**config.mk**
```make
export PLATFORM = asap7
export DESIGN_NAME = console_fifo_displayer
export DESIGN_NICKNAME = d
export VERILOG_FILES = /design/src/rtl/console_fifo_displayer.sv
export SDC_FILE = /design/constraint.sdc
export NUM_CORES = 1
export LEC_CHECK = 0
export BUFFER_PORTS_ARGS = -buffer_cell BUFx2_ASAP7_75t_R
export CAP_MARGIN = 20
export CORE_AREA = 1 1 18.3 22.8
export CORNER = WC
export DETAILED_ROUTE_END_ITERATION = 12
export DIE_AREA = 0 0 19.3 23.8
export PLACE_DENSITY = 0.67
export SLEW_MARGIN = 0
export SYNTH_ARGS = -nofsm -noshare
export SYNTH_HDL_FRONTEND = slang
export SYNTH_SLANG_ARGS = --single-unit
export TNS_END_PERCENT = 5
```
**constraint.sdc**
```tcl
# times in ps, capacitances in fF
create_clock -name clk -period 1530 [get_ports clk]
set_input_delay 306 -clock clk [delete_from_list [all_inputs] [get_ports clk]]
set_output_delay 306 -clock clk [all_outputs]
set_load 1 [all_outputs]
```
**src/rtl/console_fifo_displayer.sv**
```systemverilog
`default_nettype none
// +--------------------------------------------------------------------------+
// | console_fifo_displayer: memory-mapped character FIFO drained at a paced  |
// | rate into a shifting CHARS-wide display register.                        |
// | Revision: 1.0                                                            |
// +--------------------------------------------------------------------------+

`ifndef DISP_BASE
`define DISP_BASE 64'h0000_0000_1000_0000
`endif

module console_fifo_displayer #(
  parameter int          CHARS      = 8,
  parameter int          FIFO_DEPTH = 16,
  parameter int          DRAIN_DIV  = 1024,
  parameter logic [63:0] BASE       = `DISP_BASE
) (
  input  logic               clk,
  input  logic               rstn,
  input  logic               ren,
  input  logic [63:0]        raddr,
  input  logic               wen,
  input  logic [63:0]        waddr,
  input  logic [63:0]        wdata,
  input  logic [7:0]         wmask,
  output logic [63:0]        rdata,
  output logic               rvalid,
  output logic               wvalid,
  output logic [CHARS*8-1:0] display_o
);

  localparam int c_AW = (FIFO_DEPTH > 1) ? $clog2(FIFO_DEPTH) : 1;
  localparam int c_CW = c_AW + 1;
  localparam int c_PW = (DRAIN_DIV > 1) ? $clog2(DRAIN_DIV) : 1;

  localparam logic [c_PW-1:0] c_PACE_RELOAD = c_PW'(DRAIN_DIV - 1);
  localparam logic [c_CW-1:0] c_DEPTH       = c_CW'(FIFO_DEPTH);
  localparam logic [63:0]     c_STATUS_ADDR = BASE + 64'd8;
  localparam logic [63:0]     c_CTRL_ADDR   = BASE + 64'd16;

  localparam logic [1:0] c_IDLE = 2'd0;
  localparam logic [1:0] c_PACE = 2'd1;
  localparam logic [1:0] c_POP  = 2'd2;

  logic [7:0]      r_mem [FIFO_DEPTH];
  logic [c_AW-1:0] r_wptr;
  logic [c_AW-1:0] r_rptr;
  logic [c_CW-1:0] r_count;
  logic [c_CW-1:0] w_count_nx;
  logic            r_ovf;
  logic [1:0]      r_state;
  logic [1:0]      w_state_nx;
  logic [c_PW-1:0] r_pace;
  logic [7:0]      r_chars [CHARS];

  logic        w_full;
  logic        w_empty;
  logic        w_data_wr;
  logic        w_push;
  logic        w_ctrl_wr;
  logic        w_clear;
  logic        w_ovf_clr;
  logic        w_pop;
  logic        w_pace_load;
  logic        w_busy;
  logic [63:0] w_status;
  logic        w_unused;

  assign w_full     = (r_count == c_DEPTH);
  assign w_empty    = (r_count == '0);
  assign w_data_wr  = wen && (waddr == BASE) && wmask[0];
  // Fullness is judged before any same-cycle pop, so a pop never rescues a write.
  assign w_push     = w_data_wr && !w_full;
  assign w_ctrl_wr  = wen && (waddr == c_CTRL_ADDR);
  assign w_clear    = w_ctrl_wr && wdata[0];
  assign w_ovf_clr  = w_ctrl_wr && wdata[1];
  assign w_pop      = (r_state == c_POP) && !w_clear && !w_empty;
  assign w_count_nx = r_count + c_CW'(w_push) - c_CW'(w_pop);

  always_ff @(posedge clk or negedge rstn) begin
    if (!rstn) begin
      r_wptr  <= '0;
      r_rptr  <= '0;
      r_count <= '0;
    end else if (w_clear) begin
      r_wptr  <= '0;
      r_rptr  <= '0;
      r_count <= '0;
    end else begin
      if (w_push) r_wptr <= r_wptr + c_AW'(1);
      if (w_pop)  r_rptr <= r_rptr + c_AW'(1);
      r_count <= w_count_nx;
    end
  end

  always_ff @(posedge clk) begin
    if (w_push) r_mem[r_wptr] <= wdata[7:0];
  end

  always_ff @(posedge clk or negedge rstn) begin
    if (!rstn)                       r_ovf <= 1'b0;
    else if (w_data_wr && w_full)    r_ovf <= 1'b1;
    else if (w_ovf_clr)              r_ovf <= 1'b0;
  end

  always_ff @(posedge clk or negedge rstn) begin
    if (!rstn) begin
      r_state <= c_IDLE;
      r_pace  <= '0;
    end else begin
      r_state <= w_state_nx;
      if (w_pace_load)                           r_pace <= c_PACE_RELOAD;
      else if (r_state == c_PACE && r_pace != '0) r_pace <= r_pace - c_PW'(1);
    end
  end

  always_comb begin
    w_state_nx = r_state;
    case (r_state)
      c_IDLE:  if (!w_empty) w_state_nx = c_PACE;
      c_PACE:  if (r_pace == '0) w_state_nx = c_POP;
      c_POP:   w_state_nx = (w_count_nx != '0) ? c_PACE : c_IDLE;
      default: w_state_nx = c_IDLE;
    endcase
    if (w_clear) w_state_nx = c_IDLE;
  end

  always_comb begin
    w_pace_load = w_clear || ((w_state_nx == c_PACE) && (r_state != c_PACE));
    w_busy      = (r_state != c_IDLE) || !w_empty;
  end

  // A clear takes priority over a pop landing on the same edge.
  always_ff @(posedge clk or negedge rstn) begin
    if (!rstn) begin
      for (int i = 0; i < CHARS; i++) r_chars[i] <= 8'h0F;
    end else if (w_clear) begin
      for (int i = 0; i < CHARS; i++) r_chars[i] <= 8'h0F;
    end else if (w_pop) begin
      for (int i = CHARS - 1; i > 0; i--) r_chars[i] <= r_chars[i-1];
      r_chars[0] <= r_mem[r_rptr];
    end
  end

  for (genvar gi = 0; gi < CHARS; gi++) begin : g_disp
    assign display_o[gi*8 +: 8] = r_chars[gi];
  end

  assign w_status = {w_busy, w_full, w_empty, r_ovf, 44'd0, 16'(r_count)};
  assign rdata    = (rstn && ren && (raddr == c_STATUS_ADDR)) ? w_status : 64'd0;
  assign rvalid   = 1'b1;
  assign wvalid   = 1'b1;
  assign w_unused = ^{wdata[63:8], wmask[7:1]};

endmodule

`default_nettype wire

```
**asap7_excerpts/config.mk**
```make
# Excerpt of asap7/config.mk
# A value set with ?= is a default, which the design's own settings replace.
export DONT_USE_CELLS          = *x1p*_ASAP7* *xp*_ASAP7*
export DONT_USE_CELLS          += SDF* ICG*
export MIN_ROUTING_LAYER       ?= M2
export MIN_CLK_ROUTING_LAYER   ?= M4
export MAX_ROUTING_LAYER       ?= M7
```
**asap7_excerpts/tech.lef**
```lef
# Excerpt of asap7/lef/asap7_tech_1x_201209.lef
LAYER M2
  TYPE ROUTING ;
  DIRECTION HORIZONTAL ;
  WIDTH 0.018 ;
  PITCH 0.045 0.036 ;
END M2
LAYER M3
  TYPE ROUTING ;
  DIRECTION VERTICAL ;
  PITCH 0.036 ;
  WIDTH 0.018 ;
END M3
LAYER M4
  TYPE ROUTING ;
  DIRECTION HORIZONTAL ;
  PITCH 0.048 ;
  WIDTH 0.024 ;
END M4
LAYER M5
  TYPE ROUTING ;
  DIRECTION VERTICAL ;
  PITCH 0.048 ;
  WIDTH 0.024 ;
END M5
LAYER M6
  TYPE ROUTING ;
  DIRECTION HORIZONTAL ;
  PITCH 0.064 ;
  WIDTH 0.032 ;
END M6
LAYER M7
  TYPE ROUTING ;
  DIRECTION VERTICAL ;
  PITCH 0.064 ;
  WIDTH 0.032 ;
  TYPE ROUTING ;
  DIRECTION VERTICAL ;
END M7
# Excerpt of asap7/lef/asap7sc7p5t_28_R_1x_220121a.lef
SITE asap7sc7p5t
  CLASS CORE ;
  SIZE 0.054 BY 0.270 ;
END asap7sc7p5t
```
**asap7_excerpts/setRC.tcl**
```tcl
# Excerpt of asap7/setRC.tcl
# kohm/um and fF/um, for estimates until the routed wires are extracted.
set_layer_rc -layer M2 -resistance 4.62311E-02 -capacitance 1.84542E-01
set_layer_rc -layer M3 -resistance 3.63251E-02 -capacitance 1.53955E-01
set_layer_rc -layer M4 -resistance 2.03083E-02 -capacitance 1.89434E-01
set_layer_rc -layer M5 -resistance 1.93005E-02 -capacitance 1.71593E-01
set_layer_rc -layer M6 -resistance 1.18619E-02 -capacitance 1.76146E-01
set_layer_rc -layer M7 -resistance 1.25311E-02 -capacitance 1.47030E-01
set_wire_rc -signal -resistance 3.23151E-02 -capacitance 1.73323E-01
set_wire_rc -clock -resistance 5.13971E-02 -capacitance 1.44549E-01
```
**asap7_excerpts/cells.lib**
```liberty
/* Excerpt of the cell library that the flow read, with its values unchanged. It holds, for a
   selection of cell families, the type with the most instances after synthesis of run 1. Some cells
   of the worst setup path after layout of run 1 are included. Some of that path's arcs have their
   delay table, with only the index points near the path's slews and loads. The other tables are
   samples, cut to their first index points. All files have the units and conditions of the first.
   Other cells, attributes and tables are omitted. */
/* asap7/lib/NLDM/asap7sc7p5t_AO_RVT_SS_nldm_211120.lib.gz */
library (asap7sc7p5t_AO_RVT_SS_nldm_211120) {
  delay_model : table_lookup;
  capacitive_load_unit (1,ff);
  leakage_power_unit : "1pW";
  time_unit : "1ps";
  voltage_unit : "1V";
  input_threshold_pct_fall : 50;
  input_threshold_pct_rise : 50;
  nom_temperature : 100;
  nom_voltage : 0.63;
  output_threshold_pct_fall : 50;
  output_threshold_pct_rise : 50;
  slew_lower_threshold_pct_fall : 10;
  slew_lower_threshold_pct_rise : 10;
  slew_upper_threshold_pct_fall : 90;
  slew_upper_threshold_pct_rise : 90;
  operating_conditions (PVT_0P63V_100C) {
    process : 1;
    temperature : 100;
    voltage : 0.63;
  }
  lu_table_template (delay_template_7x7_x1) {
    variable_1 : input_net_transition;
    variable_2 : total_output_net_capacitance;
  }
  cell (AO21x2_ASAP7_75t_R) {
    area : 0.10206;
    pin (Y) {
      direction : output;
      function : "(A1 * A2) + (B)";
      timing () {
        related_pin : "A1";
        timing_sense : positive_unate;
        timing_type : combinational;
        cell_fall (delay_template_7x7_x1) {
          index_1 ("40, 80, 160");
          index_2 ("1.44, 2.88");
          values ( \
            "47.3622, 52.8475", \
            "58.1453, 63.6207", \
            "72.9078, 78.7103" \
          );
        }
      }
    }
    pin (A1) {
      direction : input;
      capacitance : 0.514953;
      rise_capacitance : 0.514953;
      fall_capacitance : 0.508024;
    }
    pin (A2) {
      direction : input;
      capacitance : 0.529686;
      rise_capacitance : 0.529686;
      fall_capacitance : 0.529582;
    }
    pin (B) {
      direction : input;
      capacitance : 0.530288;
      rise_capacitance : 0.526534;
      fall_capacitance : 0.530288;
    }
  }
}
/* asap7/lib/NLDM/asap7sc7p5t_INVBUF_RVT_SS_nldm_220122.lib.gz */
library (asap7sc7p5t_INVBUF_RVT_SS_nldm_211120) {
  cell (BUFx2_ASAP7_75t_R) {
    area : 0.0729;
    leakage_power () {
      value : 1885.9;
    }
    pin (Y) {
      direction : output;
      function : "A";
    }
    pin (A) {
      direction : input;
      capacitance : 0.5065;
      rise_capacitance : 0.5065;
      fall_capacitance : 0.506375;
    }
  }
  cell (INVx1_ASAP7_75t_R) {
    area : 0.04374;
    leakage_power () {
      value : 707.158;
    }
    pin (Y) {
      direction : output;
      function : "!A";
    }
    pin (A) {
      direction : input;
      capacitance : 0.578766;
      rise_capacitance : 0.578766;
      fall_capacitance : 0.578112;
    }
  }
}
/* asap7/lib/NLDM/asap7sc7p5t_OA_RVT_SS_nldm_211120.lib.gz */
library (asap7sc7p5t_OA_RVT_SS_nldm_211120) {
  lu_table_template (delay_template_7x7_x1) {
    variable_1 : input_net_transition;
    variable_2 : total_output_net_capacitance;
  }
  cell (OA21x2_ASAP7_75t_R) {
    area : 0.10206;
    leakage_power () {
      value : 2495.68;
    }
    pin (Y) {
      direction : output;
      function : "(A1 * B) + (A2 * B)";
    }
    pin (A1) {
      direction : input;
      capacitance : 0.513005;
      rise_capacitance : 0.508331;
      fall_capacitance : 0.513005;
    }
    pin (A2) {
      direction : input;
      capacitance : 0.542924;
      rise_capacitance : 0.542924;
      fall_capacitance : 0.542145;
    }
    pin (B) {
      direction : input;
      capacitance : 0.531608;
      rise_capacitance : 0.531608;
      fall_capacitance : 0.525547;
    }
  }
  cell (OAI21x1_ASAP7_75t_R) {
    area : 0.11664;
    pin (Y) {
      direction : output;
      function : "(!A1 * !A2) + (!B)";
      timing () {
        related_pin : "A2";
        timing_sense : negative_unate;
        timing_type : combinational;
        cell_fall (delay_template_7x7_x1) {
          index_1 ("20, 40");
          index_2 ("0.72, 1.44, 2.88");
          values ( \
            "14.9205, 18.25, 24.5321", \
            "18.8855, 22.7291, 29.7873" \
          );
        }
      }
    }
    pin (A1) {
      direction : input;
      capacitance : 1.02824;
      rise_capacitance : 1.02824;
      fall_capacitance : 1.01848;
    }
    pin (A2) {
      direction : input;
      capacitance : 0.874367;
      rise_capacitance : 0.874367;
      fall_capacitance : 0.872499;
    }
    pin (B) {
      direction : input;
      capacitance : 1.16756;
      rise_capacitance : 1.16664;
      fall_capacitance : 1.16756;
    }
  }
}
/* asap7/lib/NLDM/asap7sc7p5t_SEQ_RVT_SS_nldm_220123.lib */
library (asap7sc7p5t_SEQ_RVT_SS_nldm_220123) {
  power_lut_template (passive_power_template_7x1) {
    variable_1 : input_transition_time;
  }
  cell (DFFHQNx1_ASAP7_75t_R) {
    area : 0.2916;
    leakage_power () {
      value : 3148.24;
    }
    pin (QN) {
      direction : output;
      function : "IQN";
    }
    pin (CLK) {
      direction : input;
      capacitance : 0.446638;
      rise_capacitance : 0.446567;
      fall_capacitance : 0.446638;
      internal_power () {
        when : "(!D * !QN)";
        fall_power (passive_power_template_7x1) {
          index_1 ("5, 10");
          values ( \
            "0.451302, 0.449199" \
          );
        }
      }
    }
    pin (D) {
      direction : input;
      capacitance : 0.524726;
      rise_capacitance : 0.524726;
      fall_capacitance : 0.518657;
    }
    ff (IQN,IQNN) {
      clocked_on : "CLK";
      next_state : "!D";
    }
  }
}
/* asap7/lib/NLDM/asap7sc7p5t_SIMPLE_RVT_SS_nldm_211120.lib.gz */
library (asap7sc7p5t_SIMPLE_RVT_SS_nldm_211120) {
  lu_table_template (delay_template_7x7_x1) {
    variable_1 : input_net_transition;
    variable_2 : total_output_net_capacitance;
  }
  power_lut_template (power_template_7x7_x1) {
    variable_1 : input_transition_time;
    variable_2 : total_output_net_capacitance;
  }
  cell (AND2x2_ASAP7_75t_R) {
    area : 0.08748;
    pin (Y) {
      direction : output;
      function : "(A * B)";
      timing () {
        related_pin : "B";
        timing_sense : positive_unate;
        timing_type : combinational;
        cell_fall (delay_template_7x7_x1) {
          index_1 ("80, 160");
          index_2 ("11.52, 23.04");
          values ( \
            "79.9126, 107.983", \
            "96.4364, 124.595" \
          );
        }
      }
    }
    pin (A) {
      direction : input;
      capacitance : 0.447496;
      rise_capacitance : 0.447496;
      fall_capacitance : 0.437154;
    }
    pin (B) {
      direction : input;
      capacitance : 0.490388;
      rise_capacitance : 0.489888;
      fall_capacitance : 0.490388;
    }
  }
  cell (NAND2x1_ASAP7_75t_R) {
    area : 0.08748;
    leakage_power () {
      value : 1019.9;
    }
    pin (Y) {
      direction : output;
      function : "(!A) + (!B)";
      timing () {
        related_pin : "A";
        timing_sense : negative_unate;
        timing_type : combinational;
        cell_rise (delay_template_7x7_x1) {
          index_1 ("40, 80, 160, 320");
          index_2 ("1.44, 2.88");
          values ( \
            "32.5429, 42.1174", \
            "44.0199, 56.3233", \
            "59.9014, 76.6312", \
            "81.7722, 104.887" \
          );
        }
      }
      internal_power () {
        related_pin : "B";
        rise_power (power_template_7x7_x1) {
          index_1 ("5, 10, 20");
          index_2 ("0.72, 1.44, 2.88");
          values ( \
            "0.154834, 0.159677, 0.1632", \
            "0.148475, 0.154539, 0.158739", \
            "0.143537, 0.146808, 0.152931" \
          );
        }
      }
    }
    pin (A) {
      direction : input;
      capacitance : 0.924899;
      rise_capacitance : 0.924899;
      fall_capacitance : 0.89242;
    }
    pin (B) {
      direction : input;
      capacitance : 0.924444;
      rise_capacitance : 0.924352;
      fall_capacitance : 0.924444;
    }
  }
  cell (OR4x1_ASAP7_75t_R) {
    area : 0.10206;
    pin (Y) {
      direction : output;
      function : "(A) + (B) + (C) + (D)";
      timing () {
        related_pin : "D";
        timing_sense : positive_unate;
        timing_type : combinational;
        cell_fall (delay_template_7x7_x1) {
          index_1 ("10, 20");
          index_2 ("0.72, 1.44");
          values ( \
            "57.9101, 64.2198", \
            "59.705, 66.0229" \
          );
        }
      }
    }
    pin (A) {
      direction : input;
      capacitance : 0.553988;
      rise_capacitance : 0.553988;
      fall_capacitance : 0.55117;
    }
    pin (B) {
      direction : input;
      capacitance : 0.50988;
      rise_capacitance : 0.503481;
      fall_capacitance : 0.50988;
    }
    pin (C) {
      direction : input;
      capacitance : 0.505853;
      rise_capacitance : 0.497947;
      fall_capacitance : 0.505853;
    }
    pin (D) {
      direction : input;
      capacitance : 0.524946;
      rise_capacitance : 0.515291;
      fall_capacitance : 0.524946;
    }
  }
}
```
After elaboration in Yosys (flattened, before gate mapping)
Memories as Yosys holds them, arrays and structs flattened.
Cells that the tools add are included.
{ "totals": {"regBits": 90, "ram_bits": 128, "input_bits": 204, "out_inout_bits": 130, "word_cells": 75, "n_memories": 1} }
{ "op_classes": {"n_addsub": 5, "n_eq_ne": 8, "mux": 19, "reduce_logical": 28} }
{ "mem_list": {"columns": ["memory", "depth", "width", "read_ports", "rd_clocked_by_memory_dff", "wr", "line", "rtl"], "rows": [
  ["r_mem", 16, 8, 1, 0, 1, "45", "logic [7:0] r_mem [FIFO_DEPTH];"]
]} }
{ "ops": {"columns": ["op", "count"], "rows": [
  ["64-bit by 29-bit equality test with 1-bit output, second input constant", 3],
  ["64-bit 2-to-1 mux", 3],
  ["10-bit 2-to-1 mux", 2],
  ["4-bit 2-to-1 mux", 4],
  ["1-bit logical AND", 13],
  ["10-bit logical NOT", 1],
  ["10-bit nonzero test", 1],
  ["2-bit nonzero test", 5],
  ["10-bit by 1-bit subtractor with 10-bit output, second input constant", 1],
  ["4-bit by 1-bit adder with 4-bit output, second input constant", 2],
  ["2-bit 2-to-1 mux", 3],
  ["2-bit one-hot mux with 3 select lines", 1],
  ["5-bit by 1-bit adder with 5-bit output", 1],
  ["5-bit equality test, second input constant", 1],
  ["5-bit logical NOT", 1],
  ["1-bit 2-to-1 mux", 5],
  ["5-bit 2-to-1 mux", 1],
  ["5-bit nonzero test", 1],
  ["5-bit by 1-bit subtractor with 5-bit output", 1],
  ["2-bit by 1-bit equality test with 1-bit output, second input constant", 2],
  ["1-bit logical NOT", 3],
  ["2-bit equality test, second input constant", 1],
  ["2-bit logical NOT", 1],
  ["1-bit logical OR", 2],
  ["2-bit by 1-bit != test with 1-bit output, second input constant", 1]
]} }

Depth between registers and ports, before layout
Gate-level depths: netlist of run 1.
{ "logic_depth": {"word_depth": 15, "depth_mapped": 18, "mapped_depth_nobuf": 15} }

Worst setup path before layout of run 1
Ideal clock, no wire load.
{ "synth_timing": {"kind": "input to register", "start": "input waddr[56]", "end": "register r_pace[9]", "setup_ps": 11.9, "arrival_time_ps": 1142.0, "required_time_ps": 1518.1, "setup_slack_ps": 376.1, "path_stages": 16, "n_path_buf": 2, "path_cell_list": "OR4x1 OR5x1 OR4x2 OR4x2 AND2x2 BUFx2 NAND2x1 AOI21x1 FAx1 XNOR2x2 NAND2x1 OA211x2 OAI21x1 OR5x1 BUFx6f AO21x2"} }
{ "synth_between": {"elab_chain_cells": 15, "elab_cells_between_ends": 21, "classes_between": "add/sub: 2; eq/ne: 3; mux: 4; reduce/logical: 12"} }
{ "synth_rtl": {"columns": ["item", "line", "rtl"], "rows": [
  ["start: declaration", "23", "input logic [63:0] waddr,"],
  ["parallel branches: the longest is 13 deep, another holds 5-bit by 1-bit adder with 5-bit output", null, null],
  ["1-bit logical OR (*)", "129", "w_pace_load = w_clear || ((w_state_nx == c_PACE) && (r_state != c_PACE));"],
  ["10-bit 2-to-1 mux / 2-bit nonzero test (equally long branches)", null, null],
  ["end signal: assignment", "112", "if (w_pace_load) r_pace <= c_PACE_RELOAD;"],
  ["end signal: assignment", "113", "else if (r_state == c_PACE && r_pace != '0) r_pace <= r_pace - c_PW'(1);"],
  ["end: declaration", "53", "logic [c_PW-1:0] r_pace;"]
]} }
Every way passes the cells marked *.
A chain may end at the register's enable or synchronous reset.

Worst setup path in the final report of run 1
{ "layout_timing": {"start": "input waddr[56]", "end": "register r_pace[0]"} }
Same word-level chain as after synthesis.

Use of the excerpt's cells after synthesis of run 1
{ "synth_cell_usage": {"columns": ["cell", "count", "total_area_um2"], "rows": [
  ["NAND2x1", 191, 16.709],
  ["INVx1", 143, 6.255],
  ["DFFHQNx1", 128, 37.325],
  ["OA21x2", 128, 13.064],
  ["BUFx2", 126, 9.185],
  ["OR4x1", 45, 4.593],
  ["AND2x2", 19, 1.662],
  ["AO21x2", 10, 1.021],
  ["OAI21x1", 7, 0.816],
  ["other types (28)", 429, 71.252],
  ["total", 1226, 161.882]
]} }

Worst setup path after layout of run 1, arc by arc
Extracted parasitics: loads include the wires, and delays are computed at the effective capacitance, not at the whole load.
{ "layout_launch": {"kind": "input to register", "input_arrival_ps": 306.0} }
{ "layout_path_arcs": {"columns": ["cell", "arc", "edges", "wire_delay_in_ps", "in_slew_ps", "output_load_fF", "arc_delay_ps", "out_arrival_ps"], "rows": [
  ["BUFx2", "A -> Y", "fall -> fall", 0.0, 0.1, 1.50, 26.2, 332.2],
  ["OR4x1", "D -> Y", "fall -> fall", 0.2, 15.2, 0.69, 58.6, 391.0],
  ["OR5x1", "E -> Y", "fall -> fall", 0.1, 21.6, 0.76, 74.4, 465.4],
  ["OR4x2", "D -> Y", "fall -> fall", 0.1, 26.1, 4.70, 88.7, 554.2],
  ["OR4x2", "B -> Y", "fall -> fall", 0.5, 47.4, 20.56, 133.2, 687.9],
  ["AND2x2", "B -> Y", "fall -> fall", 4.5, 135.0, 16.14, 98.1, 790.5],
  ["NAND2x1", "A -> Y", "fall -> rise", 0.7, 98.9, 2.78, 60.0, 851.3],
  ["AOI21x1", "A1 -> Y", "rise -> fall", 0.3, 70.1, 1.87, 34.4, 886.0],
  ["FAx1", "B -> CON", "fall -> rise", 0.1, 41.2, 3.41, 76.6, 962.7],
  ["XNOR2x2", "A -> Y", "rise -> fall", 0.2, 136.8, 1.47, 80.2, 1043.1],
  ["NAND2x1", "B -> Y", "fall -> rise", 0.1, 21.1, 1.56, 23.5, 1066.7],
  ["OA211x2", "B -> Y", "rise -> rise", 0.1, 52.8, 1.18, 49.7, 1116.5],
  ["OAI21x1", "A2 -> Y", "rise -> fall", 0.2, 23.2, 0.66, 15.3, 1131.9],
  ["OR5x1", "E -> Y", "fall -> fall", 0.1, 37.5, 7.06, 119.0, 1250.9],
  ["AO21x2", "A1 -> Y", "fall -> fall", 1.5, 93.8, 0.81, 58.3, 1310.7]
]} }
{ "layout_path_end": {"arrival_time_ps": 1310.8, "required_time_ps": 1632.4, "setup_slack_ps": 321.6} }

==> results of run 1 <==
-- worst reg2reg max path, stage by stage (launching register included) --
cell and delay [ps]:
DFFASRHQNx1 142, AND4x1 93, NAND2x1 31, AND3x1 63
AND2x2 89, NAND2x1 61, AOI21x1 35, FAx1 77
XNOR2x2 80, NAND2x1 24, OA211x2 50, OAI21x1 15
OR5x1 119, AO21x2 60
-- cell families after synthesis --
logic type,after synthesis,share of synthesized area (%)
fa+ha+maj,1,0.1261
simple gates,404,23.03
compound gates,297,20.46
xor+xnor,16,1.594
flops,218,44.13
other cells,2,0.05404
buf+inv,288,10.60
-- cell usage in the layout, fill, tap and decap left out, types with 5 or more instances in the layout --
cell,n
DFFASRHQNx1,90
OR3x1,39
OA211x2,59
OAI21x1,7
XNOR2x2,7
BUFx2,216
AND3x1,35
OA21x2,128
TIELOx1,55
XOR2x2,8
AO21x2,10
OR4x1,45
OR2x2,5
DFFHQNx1,128
OR5x1,24
INVx1,143
TIEHIx1,92
AND2x2,19
NAND2x1,191
AOI22x1,29
BUFx16f,12
AO22x1,28
NOR2x1,28
AO21x1,32
-- flip-flops by register name, indices dropped and copies added, names as in the netlist --
| register | count |
|---|---|
| r_mem | 128 |
| display_o | 64 |
| r_pace | 10 |
| r_count | 5 |
| r_rptr | 4 |
| r_wptr | 4 |
| r_state | 2 |
| r_ovf | 1 |
-- path summary, 6_finish.rpt --
kind / endpoint / slack [ps] / cells past startpoint / from
max: r_pace[0]$_DFFE_PN0P_ / 322 / 15 / waddr[56]
min: display_o[11]$_DFFE_PN1P_ / 79 / 1 / display_o[3]$_DFFE_PN1P_
max reg2reg: r_pace[0]$_DFFE_PN0P_ / 583 / 13 / r_count[1]$_DFF_PN0_
min reg2reg: display_o[11]$_DFFE_PN1P_ / 79 / 1 / display_o[3]$_DFFE_PN1P_
max in group asynchronous: display_o[56]$_DFFE_PN1P_ / 1077 / 2 / rstn
min in group asynchronous: display_o[0]$_DFFE_PN1P_ / 231 / 1 / rstn
-- cell type report --
class | count | share of cell area, %
multi-input cells | 718 | 39.82
inverters | 143 | 3.403
clock buffers | 20 | 2.864
well taps | 160 | 2.538
flip-flops and latches | 218 | 38.87
clock inverters | 4 | 0.1825
repair buffers | 220 | 8.821
tie cells | 147 | 3.498
-- cells in the mapped netlist --
cell | number | share of area [%]
NAND2x1 | 191 | 10
INVx1 | 143 | 3.9
DFFHQNx1 | 128 | 23
OA21x2 | 128 | 8.1
BUFx2 | 126 | 5.7
DFFASRHQNx1 | 90 | 21
OA211x2 | 59 | 4.3
OR4x1 | 45 | 2.8
OR3x1 | 39 | 2.1
AND3x1 | 35 | 1.9
AO21x1 | 32 | 1.7
AOI22x1 | 29 | 2.6
AO22x1 | 28 | 2.3
NOR2x1 | 28 | 1.5
OR5x1 | 24 | 1.7
AND2x2 | 19 | 1.0
BUFx3 | 18 | 0.97
AO21x2 | 10 | 0.63
XOR2x2 | 8 | 0.79
OAI21x1 | 7 | 0.50
XNOR2x2 | 7 | 0.69
OR2x2 | 5 | 0.27
AND4x1 | 4 | 0.25
AND5x1 | 4 | 0.29
OR4x2 | 3 | 0.22
AOI21x1 | 2 | 0.14
NOR3x1 | 2 | 0.20
OR3x2 | 2 | 0.13
OR5x2 | 2 | 0.16
AO211x2 | 1 | 0.14
AOI211x1 | 1 | 0.11
BUFx6f | 1 | 0.090
FAx1 | 1 | 0.13
NAND2x2 | 1 | 0.090
TIEHIx1 | 1 | 0.027
TIELOx1 | 1 | 0.027
XNOR2x1 | 1 | 0.11
-- per-stage QoR --
step                      total power, mW  hold slack [ps]  instances  setup WS [ps]  utilization (%)
final                              0.2331            78.83       1630          321.6            49.40
after global routing               0.2384            82.90       1630          297.0            49.40
after CTS                          0.2341            77.00       1630          320.0            49.40
after detailed placement           0.1325            83.29       1606          201.4            47.89
after global placement             0.1325            81.83       1606          210.6            47.89
after floorplan                    0.1273            80.64       1371          376.1                -
-- metal layers --
layer	vias up	global-route usage (%)	wire [um]	part of all wire, %
M5	0	2.262	188	5.5
M7	-	0	0	0
M6	0	0	0	0
M4	187	1.925	331	9.6
M2	6158	20.26	1295	38
M1	4402	-	-	-
M3	675	17.72	1631	47
-- power breakdown --
group	internal (mW)	switching [mW]
Combinational	0.00422	0.00638
Sequential	0.116	0
Clock	0.0571	0.0466
==> impl_metrics.env, run 1 <==
export IMPL_maxSlewHeadroom_pct=-10.21
export IMPL_cts_tree="done"
export IMPL_setup_tns_ps=0
export IMPL_viasPerCell=7.007
export IMPL_initial_core_util_pct=43.51
export IMPL_syn_to_final_growth_pct=13.54
export IMPL_worst_path_max_fanout=27
export IMPL_io_pins=334
export IMPL_wl_per_cell_um=2.114
export IMPL_clockBufferDepth=3
export IMPL_dpl_cell_area_sq_um=178.2
export IMPL_first_pass_iters=4
export IMPL_drc_errors=0
export IMPL_critPathArrivalTime_ps=1311
export IMPL_syn_area_sq_um=161.9
export IMPL_grt_pass1_wl_um=5212
export IMPL_drive_gt1_share_pct=33.27
export IMPL_crit_required_ps=1632
export IMPL_final_nets=1667
export IMPL_cts_htree_levels=1
export IMPL_cts_setup_buffers=0
export IMPL_slew_violations=40
export IMPL_synth_seq_cells=218
export IMPL_die_x_um=19.30
export IMPL_ant_nets=0
export IMPL_setup_violations=0
export IMPL_seq_area_frac_synth_pct=44.13
export IMPL_violations="slew limit"
export IMPL_grt_util_all_layers_pct=8.631
export IMPL_io_buffer_count=213
export IMPL_dp_hpwl_um=2419
export IMPL_rows=80
export IMPL_startpoint_type="primary input"
export IMPL_seq_area_sq_um=71.44
export IMPL_die_area_sq_um=459.3
export IMPL_syn_inst=1226
export IMPL_diodes=0
export IMPL_holdCritPathClass="flop to flop"
export IMPL_cts_resized=0
export IMPL_yosysUniqueCellTypes=37
export IMPL_p_leak_nw=2251
export IMPL_finalClockSkew_ps=12.10
export IMPL_worstMarginPinSlew_ps=352.7
export IMPL_period_needed_ps=1208
export IMPL_syn_area_per_cell_sq_um=0.1320
export IMPL_worst_path_max_delay_cell="OR4x2"
export IMPL_ys_warn_count=1
export IMPL_path_class="primary input to flop"
export IMPL_first_global_vias=10360
export IMPL_status="finished, violations left"
export IMPL_clock_sinks=218
export IMPL_die_h_um=23.80
export IMPL_clk_pin_slew_ps=22
export IMPL_grt_overflow=0
export IMPL_period_share_pct=78.98
export IMPL_rsz0062_at_grt="false"
export IMPL_cap_violations=0
export IMPL_core_area_sq_um=372.1
export IMPL_path_delay_family="simple AND/OR/NAND/NOR gates"
export IMPL_holdBufCountCts=0
export IMPL_n_fill_cell=1942
export IMPL_multi_input_area_sq_um=73.19
export IMPL_crit_buf_inv=1
export IMPL_design_area_sq_um=183.8
export IMPL_clk_latency_ps=117
export IMPL_finalHoldViolations=0
export IMPL_max_freq_mhz=827.5
export IMPL_end_kind="flop"
export IMPL_vias=11420
export IMPL_cpPeakStageDelay_ps=133
export IMPL_grt_max_degree=103
export IMPL_p_per_area_mw_per_mm2=1268
export IMPL_routed_wl_um=3446
export IMPL_gp_congestion=0.5722
export IMPL_numCtsBuffers=14
export IMPL_drtIter0Drc=234
export IMPL_path_cells="BUFx2, OR4x1, OR5x1, OR4x2, OR4x2, AND2x2, NAND2x1, AOI21x1, FAx1, XNOR2x2, NAND2x1, OA211x2, OAI21x1, OR5x1, AO21x2"
export IMPL_clk_root_buffer_cell="BUFx8"
export IMPL_ir_worst_vdd_mv=0.7021
No activity file was read; power rests on OpenSTA's default activity.
==> inputs of run 2 (changes only) <==
==> constraint.sdc (replaced) <==
# times in ps, capacitances in fF
create_clock -name clk -period 1265 [get_ports clk]
set_input_delay 253 -clock clk [delete_from_list [all_inputs] [get_ports clk]]
set_output_delay 253 -clock clk [all_outputs]
set_load 1 [all_outputs]
==> impl_metrics.env, run 2 (synthesized netlist as in run 1, its figures left out) <==
export IMPL_cts_setup_buffers=0
export IMPL_drtIter0Drc=346
export IMPL_path_class="primary input to flop"
export IMPL_setup_slack_ps=204.9
export IMPL_reg2reg_from="r_count[1]$_DFF_PN0_"
export IMPL_wl_m2_um=1326
export IMPL_clockBufferDepth=3
export IMPL_largest_register_ffs=128
export IMPL_crit_required_ps=1367
export IMPL_maxSlewHeadroom_pct=10.83
export IMPL_max_freq_mhz=943.3
export IMPL_top_register="r_mem"
export IMPL_cts_htree_levels=1
export IMPL_slew_violations=0
export IMPL_setup_tns_ps=0
export IMPL_end_kind="flop"
export IMPL_status="complete, no violations"
export IMPL_initial_core_util_pct=43.51
export IMPL_first_global_vias=10440
export IMPL_final_common_cell="BUFx2"
export IMPL_routed_wl_um=3453
export IMPL_die_x_um=19.30
export IMPL_clk_latency_ps=118
export IMPL_die_h_um=23.80
export IMPL_hold_ws_ps=82.32
export IMPL_cpPeakStageDelay_ps=121
export IMPL_p_leak_nw=2248
export IMPL_numCtsBuffers=14
export IMPL_ir_worst_vdd_mv=0.8108
export IMPL_vias=11460
export IMPL_cts_resized=0
export IMPL_first_pass_iters=3
export IMPL_cap_violations=0
export IMPL_cts_tree="done"
export IMPL_viasPerCell=7.024
export IMPL_grt_max_degree=82
export IMPL_period_share_pct=83.80
export IMPL_diodes=0
export IMPL_syn_to_final_growth_pct=13.59
export IMPL_critPathArrivalTime_ps=1162
export IMPL_final_nets=1669
export IMPL_clock_sinks=218
export IMPL_clk_root_buffer_cell="BUFx8"
export IMPL_wl_m3_um=1606
export IMPL_path_cells="BUFx2, OR4x1, OR5x1, OR4x2, OR4x2, AND2x2, NAND2x1, AOI21x1, FAx1, XNOR2x2, NAND2x1, OA211x2, OAI21x1, OR5x1, AO21x2"
export IMPL_worst_path_max_fanout=21
export IMPL_drive_gt1_share_pct=33.36
export IMPL_seq_area_sq_um=71.44
export IMPL_wl_per_cell_um=2.116
export IMPL_dp_slack_ps=96.19
export IMPL_period_needed_ps=1060
export IMPL_clk_pin_slew_ps=22
export IMPL_worst_path_max_delay_cell="OR5x1"
export IMPL_worstMarginPinSlew_ps=285.4
export IMPL_routed_wl_m4_um=316
export IMPL_finalClockSkew_ps=12.12
export IMPL_ant_nets=0
export IMPL_core_area_sq_um=372.1
export IMPL_startpoint_type="primary input"
export IMPL_holdCritPathClass="flop to flop"
export IMPL_dp_hpwl_um=2438
export IMPL_io_pins=334
export IMPL_grt_util_all_layers_pct=8.691
export IMPL_grt_pass1_wl_um=5257
export IMPL_grt_overflow=0
export IMPL_crit_buf_inv=1
export IMPL_drc_errors=0
export IMPL_crit_path_start="waddr[25]"
export IMPL_n_fill_cell=1952
export IMPL_holdBufCountCts=0
export IMPL_path_delay_family="simple AND/OR/NAND/NOR gates"
export IMPL_hp_start="display_o[0]$_DFFE_PN1P_"
export IMPL_rsz0062_at_grt="false"
export IMPL_multi_input_area_sq_um=73.19
export IMPL_mostFrequentLayoutCells="BUFx2 (219), NAND2x1 (191), INVx1 (143)"
export IMPL_io_buffer_count=213
export IMPL_gp_congestion=0.5696
export IMPL_finalHoldViolations=0
export IMPL_die_area_sq_um=459.3
export IMPL_rows=80
export IMPL_setup_violations=0
export IMPL_p_per_area_mw_per_mm2=1511
run 2: per-stage QoR:
step	power (mW)	cells	area, sq um	util, %
final	0.2779	1632	183.9	49.42
after global placement	0.1598	1608	178.3	47.92
after detailed placement	0.1599	1608	178.3	47.92
after CTS	0.2793	1632	183.9	49.42
after floorplan	0.1535	1371	168.2	-
after global routing	0.2848	1632	183.9	49.42
run 2: cell type report:
class / count / area share [%]
clock buffers: 20 / 2.728
multi-input cells: 718 / 39.80
well taps: 160 / 2.537
clock inverters: 4 / 0.3013
inverters: 143 / 3.402
flip-flops and latches: 218 / 38.85
tie cells: 147 / 3.497
repair buffers: 222 / 8.880
run 2: worst paths after layout:
kind	cells after the start	slack, ps	to
max	15	205	r_pace[2]$_DFFE_PN0P_
min	1	82	display_o[8]$_DFFE_PN1P_
max reg2reg	13	319	r_pace[2]$_DFFE_PN0P_
min reg2reg	1	82	display_o[8]$_DFFE_PN1P_
max in group asynchronous	2	858	display_o[51]$_DFFE_PN1P_
min in group asynchronous	1	179	display_o[58]$_DFFE_PN1P_
run 2: routing by layer:
layer,GRT usage [%],vias up
M1,-,4406
M2,20.88,6240
M3,17.29,628
M4,1.942,187
M5,2.476,2
M6,0,0
M7,0,-
run 2: worst register-to-register path, stage delays in order, from the launching register on:
cell	delay, ps
DFFASRHQNx1	140
AND4x1	92
NAND2x1	32
AND3x1	64
AND2x2	86
NAND2x1	56
AOI21x1	34
FAx1	77
XNOR2x2	81
NAND2x1	25
OA211x2	49
OAI21x1	15
OR5x1	121
AO21x2	61
run 2: power by group:
part	leakage, nW	switching (mW)	internal (mW)
clock network	113	0.0563	0.0657
logic	1490	0.00777	0.00511
registers	649	0	0.141
==> inputs of run 3 (changes only) <==
--- a/config.mk
+++ b/config.mk
@@ -11,7 +11,7 @@
 export CORNER = WC
 export DETAILED_ROUTE_END_ITERATION = 12
 export DIE_AREA = 0 0 19.3 23.8
-export PLACE_DENSITY = 0.67
+export PLACE_DENSITY = 0.69
 export SLEW_MARGIN = 0
 export SYNTH_ARGS = -nofsm -noshare
 export SYNTH_HDL_FRONTEND = slang
==> constraint.sdc (replaced) <==
# times in ps, capacitances in fF
create_clock -name clk -period 930 [get_ports clk]
set_input_delay 186 -clock clk [delete_from_list [all_inputs] [get_ports clk]]
set_output_delay 186 -clock clk [all_outputs]
set_load 1 [all_outputs]
==> impl_metrics.env, run 3 (synthesized netlist as in run 1, its figures left out) <==
export IMPL_status="complete, no violations"
export IMPL_vias=11590
export IMPL_startpoint_type="primary input"
export IMPL_cts_resized=0
export IMPL_ant_nets=0
export IMPL_grt_pass1_wl_um=5286
export IMPL_drive_gt1_share_pct=34.05
export IMPL_slew_violations=0
export IMPL_p_comb_share_pct=5.3
export IMPL_first_pass_iters=4
export IMPL_final_nets=1684
export IMPL_rows=80
export IMPL_rsz0062_at_grt="false"
export IMPL_gp_congestion=0.5673
export IMPL_core_area_sq_um=372.1
export IMPL_cts_tree="done"
export IMPL_largest_register_ffs=128
export IMPL_cp_endpoint="r_pace[2]$_DFFE_PN0P_"
export IMPL_maxSlewHeadroom_pct=21.62
export IMPL_syn_to_final_growth_pct=14.09
export IMPL_hold_ws_ps=71.49
export IMPL_crit_required_ps=1032
export IMPL_die_area_sq_um=459.3
export IMPL_initial_core_util_pct=43.51
export IMPL_clk_pin_slew_ps=22
export IMPL_clk_latency_ps=117
export IMPL_holdBufCountCts=0
export IMPL_worstMarginPinSlew_ps=250.8
export IMPL_finalHoldViolations=0
export IMPL_io_buffer_count=213
export IMPL_p_per_area_mw_per_mm2=1983
export IMPL_grt_util_all_layers_pct=8.724
export IMPL_drtIter0Drc=220
export IMPL_viasPerCell=7.040
export IMPL_clk_root_buffer_cell="BUFx8"
export IMPL_cts_setup_buffers=0
export IMPL_internal_power_mw=0.2804
export IMPL_die_h_um=23.80
export IMPL_max_freq_mhz=1201
export IMPL_power_share_switching_pct=22.83
export IMPL_holdCritPathClass="primary input to asynchronous set/reset pin"
export IMPL_crit_path_start="waddr[20]"
export IMPL_numCtsBuffers=13
export IMPL_dp_hpwl_um=2470
export IMPL_path_class="primary input to flop"
export IMPL_clockBufferDepth=3
export IMPL_end_kind="flop"
export IMPL_cpPeakStageDelay_ps=83
export IMPL_period_share_pct=89.53
export IMPL_cts_htree_levels=1
export IMPL_first_global_vias=10490
export IMPL_setup_violations=0
export IMPL_reg2reg_from="r_count[2]$_DFF_PN0_"
export IMPL_drc_errors=0
export IMPL_critPathArrivalTime_ps=935
export IMPL_routed_wl_um=3489
export IMPL_top_register="r_mem"
export IMPL_final_common_cell="BUFx2"
export IMPL_worst_path_max_delay_cell="OR4x2"
export IMPL_wl_per_cell_um=2.120
export IMPL_clkPwrFrac_pct=42.3
export IMPL_cap_violations=0
export IMPL_p_leak_nw=2273
export IMPL_path_cells="BUFx2, OR4x1, OR5x1, OR4x2, OR4x2, AND2x4, NAND2x2, AOI21x1, FAx1, XNOR2x2, NAND2x1, OA211x2, OAI21x1, OR5x1, BUFx6f, AO21x2"
export IMPL_ir_worst_vdd_mv=1.021
export IMPL_mostFrequentLayoutCells="BUFx2 (232), NAND2x1 (190), INVx1 (143)"
export IMPL_finalClockSkew_ps=10.32
export IMPL_clock_sinks=218
export IMPL_r2r_end="r_pace[2]$_DFFE_PN0P_"
export IMPL_worst_path_max_fanout=11
export IMPL_power_mw=0.3662
export IMPL_io_pins=334
export IMPL_diodes=0
export IMPL_rrSetupSlack_ps=146
export IMPL_power_switching_mw=0.08360
export IMPL_period_needed_ps=832.6
export IMPL_grt_max_degree=71
export IMPL_grt_overflow=0
export IMPL_seq_power_share_pct=52.5
export IMPL_r2r_cells=14
export IMPL_die_x_um=19.30
==> run 3: worst min path at each step <==
stage	slack [ps]	startpoint	cells after the start	end
finish	71	rstn	1	display_o[40]$_DFFE_PN1P_
global route	66	rstn	1	display_o[32]$_DFFE_PN1P_
CTS	69	rstn	1	display_o[32]$_DFFE_PN1P_
detailed placement	83	display_o[1]$_DFFE_PN1P_	1	display_o[9]$_DFFE_PN1P_
global placement	81	display_o[0]$_DFFE_PN1P_	1	display_o[8]$_DFFE_PN1P_
floorplan	81	display_o[2]$_DFFE_PN1P_	1	display_o[10]$_DFFE_PN1P_
==> run 3: cell type report <==
type	count	area, sq um
Timing Repair Buffer	238	17.69
Inverter	143	6.255
Tie cell	147	6.430
Clock inverter	2	0.2479
Tap cell	160	4.666
Multi-Input combinational cell	718	73.31
Fill cell	1957	187.4
Sequential cell	218	71.44
Clock buffer	20	4.666
==> run 3: routing by layer <==
metal	global-route usage, %	up-vias	wire (um)
M5	2.360	0	199
M6	0	0	0
M3	17.81	714	1645
M7	0	-	0
M1	-	4435	-
M2	20.60	6264	1299
M4	1.882	175	345
==> run 3: power groups by stage <==
| stage | Clock (mW) | Combinational, mW | Sequential (mW) |
|---|---|---|---|
| finish | 0.155 | 0.0192 | 0.192 |
| global route | 0.163 | 0.0205 | 0.192 |
| CTS | 0.157 | 0.0191 | 0.192 |
| detailed placement | 0 | 0.0190 | 0.198 |
| global placement | 0 | 0.0188 | 0.198 |
| floorplan | 0 | 0.0101 | 0.198 |
==> run 3: critical path, delay by kind of cell <==
| kind | cells | cell delay [ps] |
|---|---|---|
| fa+ha+maj | 1 | 58 |
| simple gates | 8 | 434 |
| xor+xnor | 1 | 72 |
| compound gates | 4 | 119 |
| buf+inv | 2 | 62 |
==> run 3: per-stage QoR <==
step	area [sq um]	util, %	std cells	setup TNS (ps)	setup WS (ps)
after floorplan	168.4	-	1371	-483.2	-47.79
after global placement	179.8	48.32	1624	-123.4	-12.53
after detailed placement	179.8	48.32	1624	-162.4	-16.56
after CTS	184.7	49.64	1646	0	100.4
after global routing	184.7	49.64	1646	0	78.27
final	184.7	49.64	1646	0	97.37
